[src/rtl/sum_accum.sv]
// Frame accumulator: sums len zero-extended samples, then holds the result until handshaken.
// Optional macro SUM_ACCUM_SAT_EN: saturate the accumulator instead of wrapping.
module sum_accum #(
  parameter int DATA_W = 2,
  parameter int ACC_W  = 8,
  parameter int LEN_W  = 4
) (
  input  logic              clk,
  input  logic              rst_n,
  input  logic              start,
  input  logic [LEN_W-1:0]  len,
  input  logic              in_valid,
  input  logic [DATA_W-1:0] in_data,
  output logic              in_ready,
  output logic              out_valid,
  input  logic              out_ready,
  output logic [ACC_W-1:0]  out_sum,
  output logic [LEN_W-1:0]  out_cnt,
  output logic              out_ovf,
  output logic              busy
);

  typedef enum logic [1:0] {
    IDLE = 2'd0,
    ACC  = 2'd1,
    HOLD = 2'd2
  } state_t;

  state_t             state_q, state_d;
  logic [ACC_W-1:0]   acc_q, acc_d;
  logic [LEN_W-1:0]   cnt_q, cnt_d;
  logic [LEN_W-1:0]   rem_q, rem_d;
  logic               ovf_q, ovf_d;
  logic [ACC_W:0]     sum_ext;
  logic               carry;

  // One extra bit captures the carry out of the accumulator's MSB.
  assign sum_ext = {1'b0, acc_q} + (ACC_W+1)'(in_data);
  assign carry   = sum_ext[ACC_W];

  always_comb begin
    state_d = state_q;
    acc_d   = acc_q;
    cnt_d   = cnt_q;
    rem_d   = rem_q;
    ovf_d   = ovf_q;
    case (state_q)
      IDLE: begin
        if (start && (len != '0)) begin
          acc_d   = '0;
          cnt_d   = '0;
          ovf_d   = 1'b0;
          rem_d   = len;
          state_d = ACC;
        end
      end
      ACC: begin
        if (in_valid) begin
          cnt_d = cnt_q + LEN_W'(1);
          rem_d = rem_q - LEN_W'(1);
          if (carry) begin
            ovf_d = 1'b1;
          end
`ifdef SUM_ACCUM_SAT_EN
          acc_d = carry ? {ACC_W{1'b1}} : sum_ext[ACC_W-1:0];
`else
          acc_d = sum_ext[ACC_W-1:0];
`endif
          if (rem_q == LEN_W'(1)) begin
            state_d = HOLD;
          end
        end
      end
      HOLD: begin
        // start is deliberately not looked at here, even in the handshake cycle.
        if (out_ready) begin
          state_d = IDLE;
        end
      end
      default: state_d = IDLE;
    endcase
  end

  always_ff @(posedge clk or negedge rst_n) begin
    if (!rst_n) begin
      state_q <= IDLE;
      acc_q   <= '0;
      cnt_q   <= '0;
      rem_q   <= '0;
      ovf_q   <= 1'b0;
    end else begin
      state_q <= state_d;
      acc_q   <= acc_d;
      cnt_q   <= cnt_d;
      rem_q   <= rem_d;
      ovf_q   <= ovf_d;
    end
  end

  assign in_ready  = (state_q == ACC);
  assign out_valid = (state_q == HOLD);
  assign busy      = (state_q != IDLE);
  assign out_sum   = acc_q;
  assign out_cnt   = cnt_q;
  assign out_ovf   = ovf_q;

endmodule

[config.mk]
export PLATFORM = ihp-sg13g2
export DESIGN_NAME = sum_accum
export DESIGN_NICKNAME = d
export VERILOG_FILES = /design/src/rtl/sum_accum.sv
export SDC_FILE = /design/constraint.sdc
export NUM_CORES = 1
export LEC_CHECK = 0
export BUFFER_PORTS_ARGS = -buffer_cell sg13g2_buf_2
export CORE_UTILIZATION = 45
export CTS_CLUSTER_SIZE = 6
export DETAILED_ROUTE_END_ITERATION = 6
export GPL_ROUTABILITY_DRIVEN = 0
export PLACE_DENSITY = 0.8
export SLEW_MARGIN = 25
export SYNTH_ARGS = -nofsm -noshare
export SYNTH_HDL_FRONTEND = slang
export SYNTH_SLANG_ARGS = --single-unit
export TNS_END_PERCENT = 50
[constraint.sdc]
create_clock -name clk -period 1.19 [get_ports clk]
set_clock_uncertainty 0.1 [all_clocks]
set_input_delay 0.0595 -clock clk [delete_from_list [all_inputs] [get_ports clk]]
set_output_delay 0.0595 -clock clk [all_outputs]
set_load 0.02 [all_outputs]
[ihp-sg13g2_excerpts/config.mk]
# Some lines of ihp-sg13g2/config.mk
# A value set with ?= is a default, which the design's own settings replace.
export DONT_USE_CELLS += \
sg13g2_lgcp_1 \
sg13g2_sighold \
sg13g2_slgcp_1 \
sg13g2_dfrbp_2
export IO_PLACER_V ?= Metal2
export IO_PLACER_H ?= Metal3
export MIN_ROUTING_LAYER    ?= Metal2
export MAX_ROUTING_LAYER    ?= Metal5
[ihp-sg13g2_excerpts/tech.lef]
# Some lines of ihp-sg13g2/lef/sg13g2_tech.lef
LAYER Metal1
  TYPE ROUTING ;
  DIRECTION HORIZONTAL ;
  PITCH 0.42 ;
  WIDTH 0.16 ;
END Metal1
LAYER Metal2
  TYPE ROUTING ;
  DIRECTION VERTICAL ;
  PITCH 0.48 ;
  WIDTH 0.20 ;
END Metal2
LAYER Metal3
  TYPE ROUTING ;
  DIRECTION HORIZONTAL ;
  PITCH 0.42 ;
  WIDTH 0.20 ;
END Metal3
LAYER Metal4
  TYPE ROUTING ;
  DIRECTION VERTICAL ;
  PITCH 0.48 ;
  WIDTH 0.20 ;
END Metal4
LAYER Metal5
  TYPE ROUTING ;
  DIRECTION HORIZONTAL ;
  PITCH 0.42 ;
  WIDTH 0.20 ;
END Metal5
# Some lines of ihp-sg13g2/lef/sg13g2_stdcell.lef
SITE CoreSite
  CLASS CORE ;
  SIZE 0.48 BY 3.78 ;
END CoreSite
[ihp-sg13g2_excerpts/setRC.tcl]
# Some lines of ihp-sg13g2/setRC.tcl
# Resistance in kohm and capacitance in pF, per um of wire. Final timing uses extracted values instead.
set_layer_rc -layer Metal2 -resistance 2.53519E-03 -capacitance 1.69121E-04
set_layer_rc -layer Metal3 -resistance 1.54329E-03 -capacitance 1.82832E-04
set_layer_rc -layer Metal4 -resistance 6.31424E-04 -capacitance 1.66454E-04
set_layer_rc -layer Metal5 -resistance 6.84051E-04 -capacitance 8.57431E-05
set_wire_rc -signal -resistance 2.07259E-03 -capacitance 1.73072E-04
set_wire_rc -clock -resistance 2.48603E-03 -capacitance 1.44812E-04
[ihp-sg13g2_excerpts/cells.lib]
/* An excerpt, not the whole library; the values are those that the flow read. It holds, for a
   selection of cell families, the type with the most instances after synthesis of run 1. Some cells
   of the worst setup path after layout of run 1 are included. Some of that path's arcs have their
   delay table, with only the index points near the path's slews and loads. Where several tables fit
   an arc's edges, the slowest sets its delay; tables that set no delay on this path are left out.
   Further tables are examples, with their first few index points only. Other cells, attributes and
   tables are omitted. */
/* ihp-sg13g2/lib/sg13g2_stdcell_typ_1p20V_25C.lib */
library (sg13g2_stdcell_typ_1p20V_25C) {
  delay_model : table_lookup;
  capacitive_load_unit (1,pf);
  leakage_power_unit : "1pW";
  time_unit : "1ns";
  voltage_unit : "1V";
  nom_temperature : 25;
  nom_voltage : 1.2;
  operating_conditions (sg13g2_stdcell_typ_1p20V_25C) {
    process : 1;
    temperature : 25;
    voltage : 1.2;
  }
  lu_table_template (TIMING_DELAY_7x7ds1) {
    variable_1 : input_net_transition;
    variable_2 : total_output_net_capacitance;
  }
  power_lut_template (passive_POWER_7x1ds1) {
    variable_1 : input_transition_time;
  }
  cell (sg13g2_a22oi_1) {
    area : 10.8486;
    pin (Y) {
      direction : "output";
      function : "!((A1*A2)+(B1*B2))";
      timing () {
        related_pin : "A1";
        timing_sense : negative_unate;
        timing_type : combinational;
        when : "(A2 * B1)";
        cell_rise (TIMING_DELAY_7x7ds1) {
          index_1 ("0.0186, 0.0966, 0.174");
          index_2 ("0.001, 0.0234, 0.039");
          values ( \
            "0.0540753, 0.18555, 0.275741", \
            "0.082028, 0.218856, 0.30942", \
            "0.0986505, 0.246579, 0.337953" \
          );
        }
      }
    }
    pin (A1) {
      direction : "input";
      capacitance : 0.00310361;
      rise_capacitance : 0.00308057;
      fall_capacitance : 0.00312665;
    }
    pin (A2) {
      direction : "input";
      capacitance : 0.00309569;
      rise_capacitance : 0.00314706;
      fall_capacitance : 0.00304433;
    }
    pin (B1) {
      direction : "input";
      capacitance : 0.00303787;
      rise_capacitance : 0.00317505;
      fall_capacitance : 0.0029007;
    }
    pin (B2) {
      direction : "input";
      capacitance : 0.00301539;
      rise_capacitance : 0.00307879;
      fall_capacitance : 0.002952;
    }
  }
  cell (sg13g2_dfrbpq_1) {
    area : 48.9888;
    cell_leakage_power : 510.516;
    pin (Q) {
      direction : "output";
      function : "IQ";
      timing () {
        related_pin : "CLK";
        timing_sense : non_unate;
        timing_type : rising_edge;
        cell_fall (TIMING_DELAY_7x7ds1) {
          index_1 ("0.0186, 0.0966, 0.174");
          index_2 ("0.001, 0.0234, 0.039");
          values ( \
            "0.154285, 0.209118, 0.243731", \
            "0.191894, 0.246853, 0.281603", \
            "0.217177, 0.272107, 0.306819" \
          );
        }
      }
    }
    pin (CLK) {
      direction : "input";
      capacitance : 0.00276968;
      rise_capacitance : 0.00296935;
      fall_capacitance : 0.00253673;
      internal_power () {
        rise_power (passive_POWER_7x1ds1) {
          index_1 ("0.0186, 0.0966");
          values ( \
            "0.0110468, 0.0106605" \
          );
        }
      }
    }
    pin (D) {
      direction : "input";
      capacitance : 0.00141962;
      rise_capacitance : 0.00140953;
      fall_capacitance : 0.00142972;
    }
    pin (RESET_B) {
      direction : "input";
      capacitance : 0.00508666;
      rise_capacitance : 0.00509659;
      fall_capacitance : 0.00507838;
    }
    ff (IQ,IQN) {
      clear : "RESET_B'";
      clocked_on : "CLK";
      next_state : "D";
    }
  }
  cell (sg13g2_mux2_1) {
    area : 18.144;
    pin (X) {
      direction : "output";
      function : "(!S*A0)+(S*A1)";
      timing () {
        related_pin : "S";
        timing_sense : negative_unate;
        timing_type : combinational;
        when : "(A0 * !A1)";
        cell_rise (TIMING_DELAY_7x7ds1) {
          index_1 ("0.0186, 0.0966, 0.174, 0.3294");
          index_2 ("0.001, 0.0234, 0.039");
          values ( \
            "0.115562, 0.184804, 0.228487", \
            "0.148863, 0.218209, 0.261906", \
            "0.169573, 0.238893, 0.282511", \
            "0.198968, 0.268352, 0.312032" \
          );
        }
      }
    }
    pin (A0) {
      direction : "input";
      capacitance : 0.00278055;
      rise_capacitance : 0.00282301;
      fall_capacitance : 0.00273808;
    }
    pin (A1) {
      direction : "input";
      capacitance : 0.00288461;
      rise_capacitance : 0.0029269;
      fall_capacitance : 0.00284232;
    }
    pin (S) {
      direction : "input";
      capacitance : 0.00505031;
      rise_capacitance : 0.00509659;
      fall_capacitance : 0.00500403;
    }
  }
  cell (sg13g2_nand3_1) {
    area : 9.072;
    pin (Y) {
      direction : "output";
      function : "!(A*B*C)";
      timing () {
        related_pin : "A";
        timing_sense : negative_unate;
        timing_type : combinational;
        cell_fall (TIMING_DELAY_7x7ds1) {
          index_1 ("0.0966, 0.174, 0.3294");
          index_2 ("0.001, 0.0234");
          values ( \
            "0.0694206, 0.217081", \
            "0.0856332, 0.252329", \
            "0.108146, 0.311207" \
          );
        }
      }
    }
    pin (A) {
      direction : "input";
      capacitance : 0.00287977;
      rise_capacitance : 0.00291574;
      fall_capacitance : 0.0028438;
    }
    pin (B) {
      direction : "input";
      capacitance : 0.00300949;
      rise_capacitance : 0.00311491;
      fall_capacitance : 0.00290407;
    }
    pin (C) {
      direction : "input";
      capacitance : 0.00297917;
      rise_capacitance : 0.00310025;
      fall_capacitance : 0.00285809;
    }
  }
  cell (sg13g2_nor2_1) {
    area : 7.2576;
    cell_leakage_power : 82.9235;
    pin (Y) {
      direction : "output";
      function : "!(A+B)";
    }
    pin (A) {
      direction : "input";
      capacitance : 0.00304068;
      rise_capacitance : 0.00301218;
      fall_capacitance : 0.00306918;
    }
    pin (B) {
      direction : "input";
      capacitance : 0.00291906;
      rise_capacitance : 0.00299277;
      fall_capacitance : 0.00284534;
    }
  }
  cell (sg13g2_o21ai_1) {
    area : 9.072;
    cell_leakage_power : 126.64;
    pin (Y) {
      direction : "output";
      function : "!((A1+A2)*B1)";
    }
    pin (A1) {
      direction : "input";
      capacitance : 0.00337155;
      rise_capacitance : 0.00346418;
      fall_capacitance : 0.00327892;
    }
    pin (A2) {
      direction : "input";
      capacitance : 0.0033406;
      rise_capacitance : 0.00352754;
      fall_capacitance : 0.00315366;
    }
    pin (B1) {
      direction : "input";
      capacitance : 0.00320963;
      rise_capacitance : 0.00329962;
      fall_capacitance : 0.00311964;
    }
  }
  cell (sg13g2_or2_1) {
    area : 9.072;
    pin (X) {
      direction : "output";
      function : "(A+B)";
      timing () {
        related_pin : "A";
        timing_sense : positive_unate;
        timing_type : combinational;
        cell_fall (TIMING_DELAY_7x7ds1) {
          index_1 ("0.0186, 0.0966, 0.174");
          index_2 ("0.001, 0.0234");
          values ( \
            "0.0927283, 0.157376", \
            "0.122088, 0.187558", \
            "0.142595, 0.209748" \
          );
        }
      }
    }
    pin (A) {
      direction : "input";
      capacitance : 0.00246875;
      rise_capacitance : 0.0024593;
      fall_capacitance : 0.00247819;
    }
    pin (B) {
      direction : "input";
      capacitance : 0.00229712;
      rise_capacitance : 0.00234896;
      fall_capacitance : 0.00224527;
    }
  }
  cell (sg13g2_or3_1) {
    area : 12.7008;
    pin (X) {
      direction : "output";
      function : "(A+B+C)";
      timing () {
        related_pin : "C";
        timing_sense : positive_unate;
        timing_type : combinational;
        cell_fall (TIMING_DELAY_7x7ds1) {
          index_1 ("0.0186, 0.0966, 0.174");
          index_2 ("0.001, 0.0234, 0.039");
          values ( \
            "0.11264, 0.18736, 0.225768", \
            "0.141305, 0.216676, 0.254781", \
            "0.164365, 0.241043, 0.27962" \
          );
        }
      }
    }
    pin (A) {
      direction : "input";
      capacitance : 0.00259423;
      rise_capacitance : 0.00260481;
      fall_capacitance : 0.00258366;
    }
    pin (B) {
      direction : "input";
      capacitance : 0.00252763;
      rise_capacitance : 0.00256438;
      fall_capacitance : 0.00249088;
    }
    pin (C) {
      direction : "input";
      capacitance : 0.00240308;
      rise_capacitance : 0.00249939;
      fall_capacitance : 0.00230678;
    }
  }
}
; ---- After elaboration in Yosys (flattened, before gate mapping)
; Index checks and enable logic that the tools add are counted.
[word_totals]
in_bits = 11
ff_bits = 19
[classes]
addsub = 3
n_eq_ne = 8
mux = 18
n_reduce_logical = 8
[op_table]
columns = op, count
row1 = 2-to-1 mux 4 bit, 4
row2 = 2-to-1 mux 8 bit, 2
row3 = one-hot mux 4 bit (2 select lines), 2
row4 = one-hot mux 8 bit (2 select lines), 1
row5 = adder 8 x 2 -> 9 bit, 1
row6 = 2-to-1 mux 2 bit, 4
row7 = AND reduction 4 bit, 2
row8 = != test 2 x 1 -> 1 bit (second input constant), 3
row9 = one-hot mux 2 bit (3 select lines), 1
row10 = adder 4 x 1 -> 4 bit (second input constant), 1
row11 = == test 4 x 1 -> 1 bit (second input constant), 1
row12 = != test 2 bit (second input constant), 2
row13 = nonzero test 2 bit, 2
row14 = nonzero test 4 bit, 1
row15 = subtractor 4 x 1 -> 4 bit (second input constant), 1
row16 = 2-to-1 mux 1 bit, 3
row17 = AND reduction 3 bit, 1
row18 = == test 2 x 1 -> 1 bit (second input constant), 1
row19 = == test 2 bit (second input constant), 1
row20 = logical NOT 2 bit, 1
row21 = one-hot mux 1 bit (2 select lines), 1
row22 = logical AND 1 bit, 1

; ---- Longest topological paths before layout
; Gate-level depths: netlist of run 1.
[logic_depth]
depth_word = 4
ltp_mapped = 6
depth_no_buf = 6

; ---- Worst setup path after synthesis of run 1
; Ideal clock, no wire load.
[synth_timing]
path_kind = reg2reg
from = reg state_q[0]
to = reg acc_q[7] (netlist: out_sum[7])
path_stages_with_launch = 7
n_path_buf = 1
path_slack_ns = -0.052
t_required_ns = 0.972
arrival_time_ns = 1.024
path_cell_list = dfrbpq_1 or2_1 or3_1 buf_4 a22oi_1 nand3_1 mux2_1
[synth_between]
elab_chain_len = 3
word_cells_on_any_way = 7
cone_classes = 3 x eq/ne / 1 x mux / 3 x reduce/logical
[synth_lines]
columns = element, line
row1 = start: declaration, 29  ; state_t state_q, state_d;
row2 = start signal: assignment, 92  ; state_q <= state_d;
row3 = == test 2 x 1 -> 1 bit or logical NOT 2 bit (tied branches), 47  ; case (state_q)
row4 = != test 2 bit (no source line) or nonzero test 2 bit (tied branches), --
row5 = AND reduction 3 bit (no source line), --
row6 = end signal: assignment, 87  ; acc_q <= '0;
row7 = end signal: assignment, 93  ; acc_q <= acc_d;
row8 = end: declaration, 30  ; logic [ACC_W-1:0] acc_q, acc_d;
; Several ways; a longest one is shown, not always the timed one.
; A chain may end at the register's enable or synchronous reset.

; ---- Worst setup path after layout of run 1
[layout_timing]
from = reg state_q[1]
to = reg acc_q[7] (netlist: out_sum[7])
; Same word-level chain as after synthesis.

; ---- Cells and area after synthesis of run 1, for the excerpt's cell types
[synth_cell_usage]
columns = lib_cell, count, area_um2
row1 = dfrbpq_1, 19, 930.8
row2 = nor2_1, 16, 116.1
row3 = o21ai_1, 15, 136.1
row4 = nand3_1, 4, 36.3
row5 = mux2_1, 3, 54.4
row6 = a22oi_1, 2, 21.7
row7 = or3_1, 1, 12.7
row8 = or2_1, 1, 9.1
row9 = types not in the excerpt (20), 57, 547.9
row10 = total, 118, 1865.1

; ---- Slew, load and delay along the final worst setup path of run 1
; With extracted wires. A load is pins plus wire; the timer also models wire resistance, so a delay can differ from the table's value at that load.
[layout_path_start]
path_kind = reg2reg
launch_clock_arrival_ns = 0.1964
[layout_path_arcs]
columns = lib_cell, pins, edges, input_wire_delay_ns, in_slew_ns, load_pF, arc_delay_ns
row1 = dfrbpq_1, CLK->Q, rise->fall, 0.0000, 0.0631, 0.0074, 0.1914
row2 = or2_1, A->X, fall->fall, 0.0001, 0.0317, 0.0141, 0.1356
row3 = or3_1, C->X, fall->fall, 0.0001, 0.0596, 0.0131, 0.1682
row4 = a22oi_1, A1->Y, fall->rise, 0.0001, 0.0640, 0.0082, 0.1134
row5 = nand3_1, A->Y, rise->fall, 0.0001, 0.1122, 0.0132, 0.1553
row6 = mux2_1, S->X, fall->rise, 0.0002, 0.1383, 0.0020, 0.1630
[layout_path_end]
arrival_time_ns = 1.1239
t_required_ns = 1.1656
path_slack_ns = 0.0417

==> results.md, run 1 <==
* Routed WL at 3.68 mm
* Worst Setup Path Type: reg2reg
* ANT cells at 0
* Cell taking the most area after synthesis: dfrbpq_1
* Worst-Margin Slew at 0.338 ns
* Max-cap violations at 0
* Max FO, Critical Path at 3
* Vias at 961
* Post-route minimum period at 1.15 ns
* Status: completed
* Max-fanout violation count at 0
* Later-pin clock latency in the skew report at 0.20 ns
* Critical path endpoint category: flip-flop
* Syn_nets at 129
* Tap cells at 0
* Worst EP arrival at 1.12 ns
* Htree depth at 2
* Site Rows at 16
* IO Port Bufs at 26
* Maximum clock rate at 871 MHz
* NumNets Final at 181
* CTS tree: done
* CP cell instances: or2_1 > or3_1 > a22oi_1 > nand3_1 > mux2_1
* Buffers & Inverters on Critical Path at 0
* Final setup violation count at 0
* Power, Total at 2.37 mW
* Die ar. at 9880 sq um
* Lkg Pwr at 102 nW
* Cell Area, Placed at approximately 2200 sq um
* Synth top cells by count: dfrbpq_1, nor2_1, o21ai_1, a21oi_1, and2_1
* DRC Markers at 0
* Post-synth cell types at 28
* Max rail drop VDD at 14.3 mV
* Crit-path max cell delay at 0.19 ns
* Root Buffer: buf_2
* Cells after synthesis at between 100 and 150
* CTS buffer count at 5
* Cell area after technology mapping at 1870 sq um
* Storage element area at 934 sq um
* Final instance area at ~2400 sq um
* Inst Count DP at 153
* Yosys reg bits at 19
* CP max-delay cell: dfrbpq_1
* Core region area at 3860 sq um
* DPL Wire Length at 2.79 mm
* Pin count of the biggest net entering global routing at 9
* Main flop type after synthesis: dfrbpq_1
* Ys Warns at 1
* Area Overhead vs Synth at 28.6%
* GRT Total Usage at 5.89%
* Path category of the worst min-delay check: in2reg
* Average wire per standard cell at 21.8 um
* Slew HR at slightly below 90%
* Mean post-synth cell area at between 15 and 20 sq um
* CTS Buffer Depth at 2
* Top Family by Delay on Critical Path: simple AND/OR/NAND/NOR gates
* Final Max Tran Viols at 0
* Die W at approximately 99 um
* Initial Utilization at 48.3%
* Worst-path clk slew at 0.06 ns
* Seq/Total Area, Yosys at 49.9%
* DRT Pass-1 Iters at 4
* Post-synth top area share at about 50%
* Grt total ovfl at 0
* CTS Sinks at 19
* Initial DRC count at 37
* Number of global-route vias before repair at 1020
* Initial antenna violation count at 0
* First-pass GRT wire length at 6.24 mm
* Synth area leaders: dfrbpq_1, o21ai_1, nor2_1
* Share of layout cells above drive strength 1 at 27.8%
* Die height at 99.4 um
* Period utilisation layout at 96.5%
* Pwr/cell area at 987 nW/um^2
* Non-Filler Instances at 169
* Hold WS at 0.00450 ns
* CP required at ~1.2 ns
* CP Launch Type: flip-flop
* Multi-input logic area at 894 sq um
* RSZ-0062 raised after global routing: true
* Fin. Hold Viols at 0
* Antenna-violating nets left at 0
* IO Count at 27
* # fillers at 220
* Vias per cell at approximately 5.7
* Count leader, synth: dfrbpq_1
==> worst paths after layout <==
path | from | end | slack, ns | cells past startpoint
min in group asynchronous | rst_n | out_sum[5]$_DFFE_PN0P_ | 0.34 | 2
max in group asynchronous | rst_n | out_ovf$_DFFE_PN0P_ | 0.36 | 3
hold / removal | in_valid | state_q[1]$_DFFE_PN0P_ | 0.005 | 3
hold reg to reg | out_ovf$_DFFE_PN0P_ | out_ovf$_DFFE_PN0P_ | 0.21 | 2
setup reg to reg | state_q[1]$_DFFE_PN0P_ | out_sum[7]$_DFFE_PN0P_ | 0.04 | 5
setup / recovery | state_q[1]$_DFFE_PN0P_ | out_sum[7]$_DFFE_PN0P_ | 0.04 | 5
==> what timing repair did <==
action	CTS	global route
endpoints found under the hold margin	8	1
hold buffers	5	1
setup buffers	3	2
resized for setup	2	10
pin swaps	5	5
setup endpoints to repair	9	16
==> kinds of logic (layout without fill, tap and decap cells) <==
| kind of cell | Yosys count | count (layout) | synth area share, % |
|---|---|---|---|
| AO/OA/AOI/OAI | 27 | 27 | 13.5 |
| XOR/XNOR | 7 | 7 | 5.45 |
| buffers and inverters | 10 | 61 | 3.79 |
| flip-flops | 19 | 19 | 49.9 |
| multiplexers | 3 | 3 | 2.92 |
| AND/OR/NAND/NOR | 52 | 52 | 24.4 |
==> area by class of cell <==
type / count / share of cell area (%)
Clock buffer: 5 / 1.89
Timing Repair Buffer: 48 / 19.8
Sequential cell: 19 / 39.0
Clock inverter: 1 / 0.227
Multi-Input combinational cell: 89 / 37.3
Inverter: 7 / 1.82
==> state kept, by name, summed over array words and instances (netlist names) <==
signal	flops
out_ovf	1
out_cnt	4
state_q	2
rem_q	4
out_sum	8
==> where the power goes <==
| part | internal (mW) | switching (mW) |
|---|---|---|
| Combinational | 0.387 | 0.497 |
| Clock | 0.0861 | 0.140 |
| Sequential | 1.14 | 0.118 |
| Total | 1.61 | 0.755 |
==> metrics by stage <==
| step | utilization [%] | setup TNS, ns | worst slack [ns] |
|---|---|---|---|
| 5_1_grt | 62.1 | -0.0574 | -0.0442 |
| 6_report | 62.1 | 0 | 0.0417 |
| 4_1_cts | 60.6 | -0.0920 | -0.0462 |
| 3_5_place_dp | 56.3 | -0.186 | -0.0619 |
| 3_3_place_gp | 56.3 | -0.0829 | -0.0413 |
| 2_1_floorplan | - | -0.0415 | -0.0415 |
==> cells in the final DEF, fill, tap and decap left out <==
cell           instances
and2_2                 1
nand2_2                1
or3_1                  1
dlygate4sd3_1          6
nor2_2                 1
xnor2_1                3
nand3_1                4
buf_8                  1
buf_1                 10
a21oi_1                8
nor2b_1                1
nand2b_1               2
and3_1                 1
mux2_1                 3
a22oi_1                2
xor2_1                 4
a21o_1                 1
inv_1                  7
nand4_1                2
nor3_1                 2
o21ai_1               15
dfrbpq_1              17
or4_1                  1
a21oi_2                1
nor4_2                 1
or2_1                  1
inv_4                  1
nor4_1                 1
nand2b_2               1
nand2_1                6
nor3_2                 1
dfrbpq_2               2
and2_1                 8
buf_2                 36
nor2_1                16
==> layer usage <==
metal	track usage (%)	wire [um]	part of all wire, %
Metal5	0	0	0
Metal4	0	74	2.0
Metal3	9.42	1770	48
Metal2	14.8	1830	50
==> worst register-to-register path: cells and delay by family, from the launching register on <==
kind               cells  stage delay (ns)
DFF                    1             0.19
muxes                  1             0.16
and+or+nand+nor        3             0.47
AOI/OAI and AO/OA      1             0.11
Power figures use the tool's default switching activity.
==> run 2, diff against run 1 <==
--- a/config.mk
+++ b/config.mk
@@ -6,6 +6,7 @@
 export NUM_CORES = 1
 export LEC_CHECK = 0
 export BUFFER_PORTS_ARGS = -buffer_cell sg13g2_buf_2
+export CORE_MARGIN = 30
 export CORE_UTILIZATION = 45
 export CTS_CLUSTER_SIZE = 6
 export DETAILED_ROUTE_END_ITERATION = 6
==> results.md, run 2 (synthesis gave the netlist of run 1 again) <==
* Initial antenna violation count at 0 (unchanged)
* RSZ-0062 raised after global routing: true (unchanged)
* Metal4 wire length at 133 um (was 74 um)
* Sw power at 0.764 mW (was 0.755 mW)
* Die ar. at 15500 sq um (was 9880 sq um)
* Routed WL at 4.22 mm (was 3.68 mm)
* Pwr/cell area at 987 nW/um^2 (about the same)
* Fin Setup TNS at 0 ns (unchanged)
* Share of layout cells above drive strength 1 at 25.7% (was 27.8%)
* Period utilisation layout at 98.0% (was 96.5%)
* Max-cap violations at 0 (unchanged)
* Critical path endpoint category: flip-flop (unchanged)
* IO Port Bufs at 26 (unchanged)
* GRT Total Usage at 3.72% (was 5.89%)
* Worst r2r src: out_sum[0]$_DFFE_PN0P_ (was state_q[1]$_DFFE_PN0P_)
* Pin count of the biggest net entering global routing at 9 (unchanged)
* Combinational power share at 37.2% (was 37.3%)
* Most frequent cells in the layout: buf_2, nor2_1, buf_1, o21ai_1, dfrbpq_1 (was buf_2, dfrbpq_1, nor2_1, o21ai_1, buf_1)
* Final setup violation count at 0 (unchanged)
* Number of global-route vias before repair at 976 (was 1020)
* Initial Utilization at 48.3% (unchanged)
* Worst EP arrival at 1.14 ns (was 1.12 ns)
* Maximum clock rate at 857 MHz (was 871 MHz)
* Clock group share of total power at 9.5% (was 9.6%)
* R2R cell count at 5 (unchanged)
* Later-pin clock latency in the skew report at 0.20 ns (about the same)
* # fillers at 205 (was 220)
* NumNets Final at 183 (was 181)
* WL Metal3 at 1.91 mm (was 1.77 mm)
* Grt total ovfl at 0 (unchanged)
* Hold path depth at 3 (unchanged)
* Inst Count DP at 153 (unchanged)
* CP Launch Type: flip-flop (unchanged)
* R2r endpoint: out_sum[7]$_DFFE_PN0P_ (unchanged)
* Power, Total at 2.36 mW (was 2.37 mW)
* ANT cells at 0 (unchanged)
* Lkg Pwr at 106 nW (was 102 nW)
* CTS Buffer Depth at 2 (unchanged)
* IO Count at 27 (unchanged)
* Vias per cell at 5.89 (was 5.69)
* Number of flip-flops under the largest register name at 8 (unchanged)
* Die height at 124 um (was 99.4 um)
* Area Overhead vs Synth at 28.5% (was 28.6%)
* DPL Wire Length at 3.28 mm (was 2.79 mm)
* Core region area at 3860 sq um (unchanged)
* Max rail drop VDD at 5.05 mV (was 14.3 mV)
* Net Sw Frac at 32.3% (was 31.9%)
* First-pass GRT wire length at 6.31 mm (was 6.24 mm)
* Tap cells at 0 (unchanged)
* Post-route minimum period at 1.17 ns (was 1.15 ns)
* R2R setup slack at 0.02 ns (was 0.04 ns)
* CTS Sinks at 19 (unchanged)
* Vias at 1008 (was 961)
* Max FO, Critical Path at 5 (was 3)
* CTS tree: done (unchanged)
* Antenna-violating nets left at 0 (unchanged)
* Site Rows at 16 (unchanged)
* DRT Pass-1 Iters at 4 (unchanged)
* Cell Int Power at 1.60 mW (was 1.61 mW)
* Wl on Metal2 at 2.16 mm (was 1.83 mm)
* Worst-path clk slew at 0.06 ns (about the same)
* Htree depth at 2 (unchanged)
* Non-Filler Instances at 171 (was 169)
* Die W at 124 um (was 99.4 um)
* Worst-Margin Slew at 0.316 ns (was 0.338 ns)
* Seq pwr share at 53.2% (was 53.1%)
* Initial DRC count at 71 (was 37)
* Path category of the worst min-delay check: in2reg (unchanged)
* Final Max Tran Viols at 0 (unchanged)
* Fin. Hold Viols at 0 (unchanged)
* Average wire per standard cell at 24.7 um (was 21.8 um)
* DRC Markers at 0 (unchanged)
* Slew HR at 87.4% (was 86.5%)
* Root Buffer: buf_2 (unchanged)
* Max-fanout violation count at 0 (unchanged)
* Top layer in use: Metal5 (was Metal4)
* Crit path capture: out_sum[7]$_DFFE_PN0P_ (unchanged)
* Status: completed (unchanged)
* Worst Setup Path Type: reg2reg (unchanged)
* CTS buffer count at 5 (unchanged)
* CP required at 1.16 ns (was 1.17 ns)
* CP startpoint: out_sum[0]$_DFFE_PN0P_ (was state_q[1]$_DFFE_PN0P_)
* Commonest non-fill, non-tap cell in the layout: buf_2 (unchanged)
==> run 2: cell types whose count changed in the layout (fill, tap and decap cells not counted), sizes merged <==
cell  previous run  this run
buf             47        49
==> run 2: repair_timing <==
action                                 in CTS  in global routing
cloned                                      0                  0
hold buffers                                6                  0
setup buffers                               3                  3
pin swaps                                   2                  6
resized for setup                           0                  9
endpoints found under the hold margin       8                  0
setup endpoints to repair                   1                 11
==> run 2: layout make-up <==
cell class                      count  area [sq um]  area share [%]
Multi-Input combinational cell     89           880            36.7
Timing Repair Buffer               50           483            20.1
Clock inverter                      1          5.44           0.227
Clock buffer                        5          45.4            1.89
Sequential cell                    19           940            39.2
Inverter                            7          43.5            1.82
==> run 2: metal layers <==
layer / up-vias / global-route usage (%)
Metal3: 30 / 6.14
Metal2: 453 / 8.99
Metal1: 523 / -
Metal4: 2 / 0.0587
Metal5: - / 0
==> run 2: worst min-delay path by stage <==
stage / start / end / slack, ns
5_1_grt: len[0] / rem_q[0]$_DFFE_PN0P_ / 0.02
4_1_cts: len[0] / rem_q[0]$_DFFE_PN0P_ / 0.02
2_1_floorplan: rst_n / out_cnt[0]$_DFFE_PN0P_ / 0.06
3_5_place_dp: out_ready / state_q[1]$_DFFE_PN0P_ / 0.16
6_report: len[0] / rem_q[0]$_DFFE_PN0P_ / 0.02
3_3_place_gp: rst_n / out_cnt[0]$_DFFE_PN0P_ / 0.16
==> run 2: through the flow <==
step | utilization (%) | cell area (sq um) | setup slack (ns) | hold WS (ns)
after floorplan | - | 1870 | -0.0415 | 0.0565
after global placement | 56.3 | 2170 | -0.0759 | 0.159
after detailed placement | 56.3 | 2170 | -0.0765 | 0.163
after CTS | 60.8 | 2350 | 0.00317 | 0.0206
after global routing | 62.1 | 2400 | -0.0477 | 0.0237
final | 62.1 | 2400 | 0.0235 | 0.0187
==> run 2: critical path, stage by stage, from the launching register on <==
cell and delay (ns):
dfrbpq_2 0.22, a21o_1 0.13, nand4_1 0.14, a22oi_1 0.15
nand3_1 0.14, mux2_1 0.16
==> run 2: power groups by stage <==
stage / Combinational [mW] / Clock [mW] / Sequential, mW
final: 0.880 / 0.226 / 1.26
after global placement: 0.797 / 0 / 1.26
after global routing: 0.971 / 0.253 / 1.27
after floorplan: 0.460 / 0 / 1.30
after detailed placement: 0.829 / 0 / 1.26
after CTS: 0.861 / 0.228 / 1.24
==> run 3, diff against run 2 <==
==> constraint.sdc (replaced) <==
create_clock -name clk -period 1.19 [get_ports clk]
set_clock_uncertainty 0.1 [all_clocks]
set_input_delay 0.0595 -clock clk [delete_from_list [all_inputs] [get_ports clk]]
set_output_delay 0.0595 -clock clk [all_outputs]
set_load 0.05 [all_outputs]
==> results.md, run 3 (synthesis gave the netlist of run 1 again) <==
* Most frequent cells in the layout: buf_2, buf_1, nor2_1, o21ai_1, dfrbpq_1 (was buf_2, nor2_1, buf_1, o21ai_1, dfrbpq_1)
* Die height at 124 um (unchanged)
* Number of flip-flops under the largest register name at 8 (unchanged)
* PnR worst setup slack at -0.0440 ns (was 0.0235 ns)
* Grt total ovfl at 0 (unchanged)
* Later-pin clock latency in the skew report at 0.20 ns (about the same)
* WL Metal3 at 1.97 mm (was 1.91 mm)
* ANT cells at 0 (unchanged)
* Status: finished with violations (was completed)
* CTS Sinks at 19 (unchanged)
* Top layer in use: Metal4 (was Metal5)
* Site Rows at 16 (unchanged)
* Commonest non-fill, non-tap cell in the layout: buf_2 (unchanged)
* DRT Pass-1 Iters at 4 (unchanged)
* Cell Area, Placed at 2190 sq um (was 2170 sq um)
* Lkg Pwr at 101 nW (was 106 nW)
* IO Port Bufs at 26 (unchanged)
* Share of layout cells above drive strength 1 at 25.8% (was 25.7%)
* Die W at 124 um (unchanged)
* Pwr/cell area at 1050 nW/um^2 (was 987 nW/um^2)
* Worst-path clk slew at 0.07 ns (was 0.06 ns)
* Max FO, Critical Path at 4 (was 5)
* DRC Markers at 0 (unchanged)
* Period utilisation layout at 104% (was 98.0%)
* Number of global-route vias before repair at 1002 (was 976)
* RSZ-0062 raised after global routing: true (unchanged)
* Worst-Margin Slew at 0.389 ns (was 0.316 ns)
* CP Launch Type: flip-flop (unchanged)
* Wl on Metal2 at 2.09 mm (was 2.16 mm)
* Max-fanout violation count at 0 (unchanged)
* Final setup violation count at 2 (was 0)
* CTS tree: done (unchanged)
* CTS buffer count at 5 (unchanged)
* Core region area at 3860 sq um (unchanged)
* Failing checks: setup timing
* Initial Utilization at 48.3% (unchanged)
* Fin. Hold Viols at 0 (unchanged)
* Critical path endpoint category: flip-flop (unchanged)
* Initial antenna violation count at 0 (unchanged)
* Antenna-violating nets left at 0 (unchanged)
* Final Max Tran Viols at 0 (unchanged)
* Initial DRC count at 96 (was 71)
* NumNets Final at 188 (was 183)
* Final instance area at 2450 sq um (was 2400 sq um)
* Hold WS at 0.0111 ns (was 0.0187 ns)
* Average wire per standard cell at 23.7 um (was 24.7 um)
* Max rail drop VDD at 9.57 mV (was 5.05 mV)
* Worst EP arrival at 1.22 ns (was 1.14 ns)
* Vias at 1010 (was 1008)
* Metal4 wire length at 157 um (was 133 um)
* Pin count of the biggest net entering global routing at 9 (unchanged)
* Area Overhead vs Synth at 31.6% (was 28.5%)
* Die ar. at 15500 sq um (unchanged)
* IO Count at 27 (unchanged)
* DPL Wire Length at 3.17 mm (was 3.28 mm)
* Path category of the worst min-delay check: in2reg (unchanged)
* CP required at 1.18 ns (was 1.16 ns)
* First-pass GRT wire length at 6.34 mm (was 6.31 mm)
* Root Buffer: buf_2 (unchanged)
* # fillers at 209 (was 205)
* Vias per cell at 5.67 (was 5.89)
* Max-cap violations at 0 (unchanged)
* Htree depth at 2 (unchanged)
* GRT Total Usage at 3.66% (was 3.72%)
* Slew HR at 84.5% (was 87.4%)
* Post-route minimum period at 1.23 ns (was 1.17 ns)
* Tap cells at 0 (unchanged)
* Worst Setup Path Type: reg2reg (unchanged)
* CTS Buffer Depth at 2 (unchanged)
* R2R setup slack at -0.04 ns (was 0.02 ns)
* Maximum clock rate at 810 MHz (was 857 MHz)
* Fin Setup TNS at -0.0486 ns (was 0 ns)
* Routed WL at 4.21 mm (was 4.22 mm)
## run 3: power by group
group / internal, mW / switching [mW]
sequential: 1.15 / 0.118
combinational: 0.388 / 0.665
clock: 0.105 / 0.151
total: 1.64 / 0.934
## run 3: path summary, 6_finish.rpt
path	start	end	cells after the start
max in group asynchronous	rst_n	out_sum[1]$_DFFE_PN0P_	3
worst min register to register	out_ovf$_DFFE_PN0P_	out_ovf$_DFFE_PN0P_	2
worst max-delay path	state_q[1]$_DFFE_PN0P_	out_sum[4]$_DFFE_PN0P_	9
worst max register to register	state_q[1]$_DFFE_PN0P_	out_sum[4]$_DFFE_PN0P_	9
min in group asynchronous	rst_n	out_sum[4]$_DFFE_PN0P_	2
worst min-delay path	len[0]	rem_q[0]$_DFFE_PN0P_	3
## run 3: metal layers
layer | global-route usage [%] | up-vias
Metal1 | - | 535
Metal2 | 8.72 | 443
Metal3 | 6.19 | 32
Metal4 | 0 | 0
Metal5 | 0 | -
## run 3: critical path: stages, from the launching register on
cell and delay [ns]:
dfrbpq_2 0.20, buf_1 0.08, nand2b_1 0.12, inv_2 0.06
nand2_2 0.07, buf_1 0.09, buf_1 0.07, a21oi_1 0.11
nand2_1 0.09, mux2_1 0.14
## run 3: cell type report
| class | count | area, sq um | area share [%] |
|---|---|---|---|
| sequential | 19 | 940 | 38.3 |
| multi-input combinational | 89 | 889 | 36.2 |
| timing repair buffer | 55 | 521 | 21.2 |
| clock buffer | 7 | 59.9 | 2.44 |
| inverter | 7 | 39.9 | 1.63 |
| clock inverter | 1 | 5.44 | 0.222 |
## run 3: stage by stage
step / instances / setup WS [ns] / total power, mW / util, %
after floorplan: 118 / -0.0986 / 1.93 / -
after global placement: 154 / -0.0412 / 2.22 / 56.7
after detailed placement: 154 / -0.0626 / 2.24 / 56.7
after CTS: 172 / -0.00523 / 2.53 / 61.9
after global routing: 178 / -0.0804 / 2.70 / 63.6
final: 178 / -0.0440 / 2.57 / 63.6
## run 3: timing repair
action / in CTS / in global routing
pin swaps: 3 / 6
hold buffers: 6 / 0
endpoints found under the setup margin: 9 / 7
setup buffers: 4 / 6
resized for setup: 1 / 5
hold endpoints to repair: 8 / 0
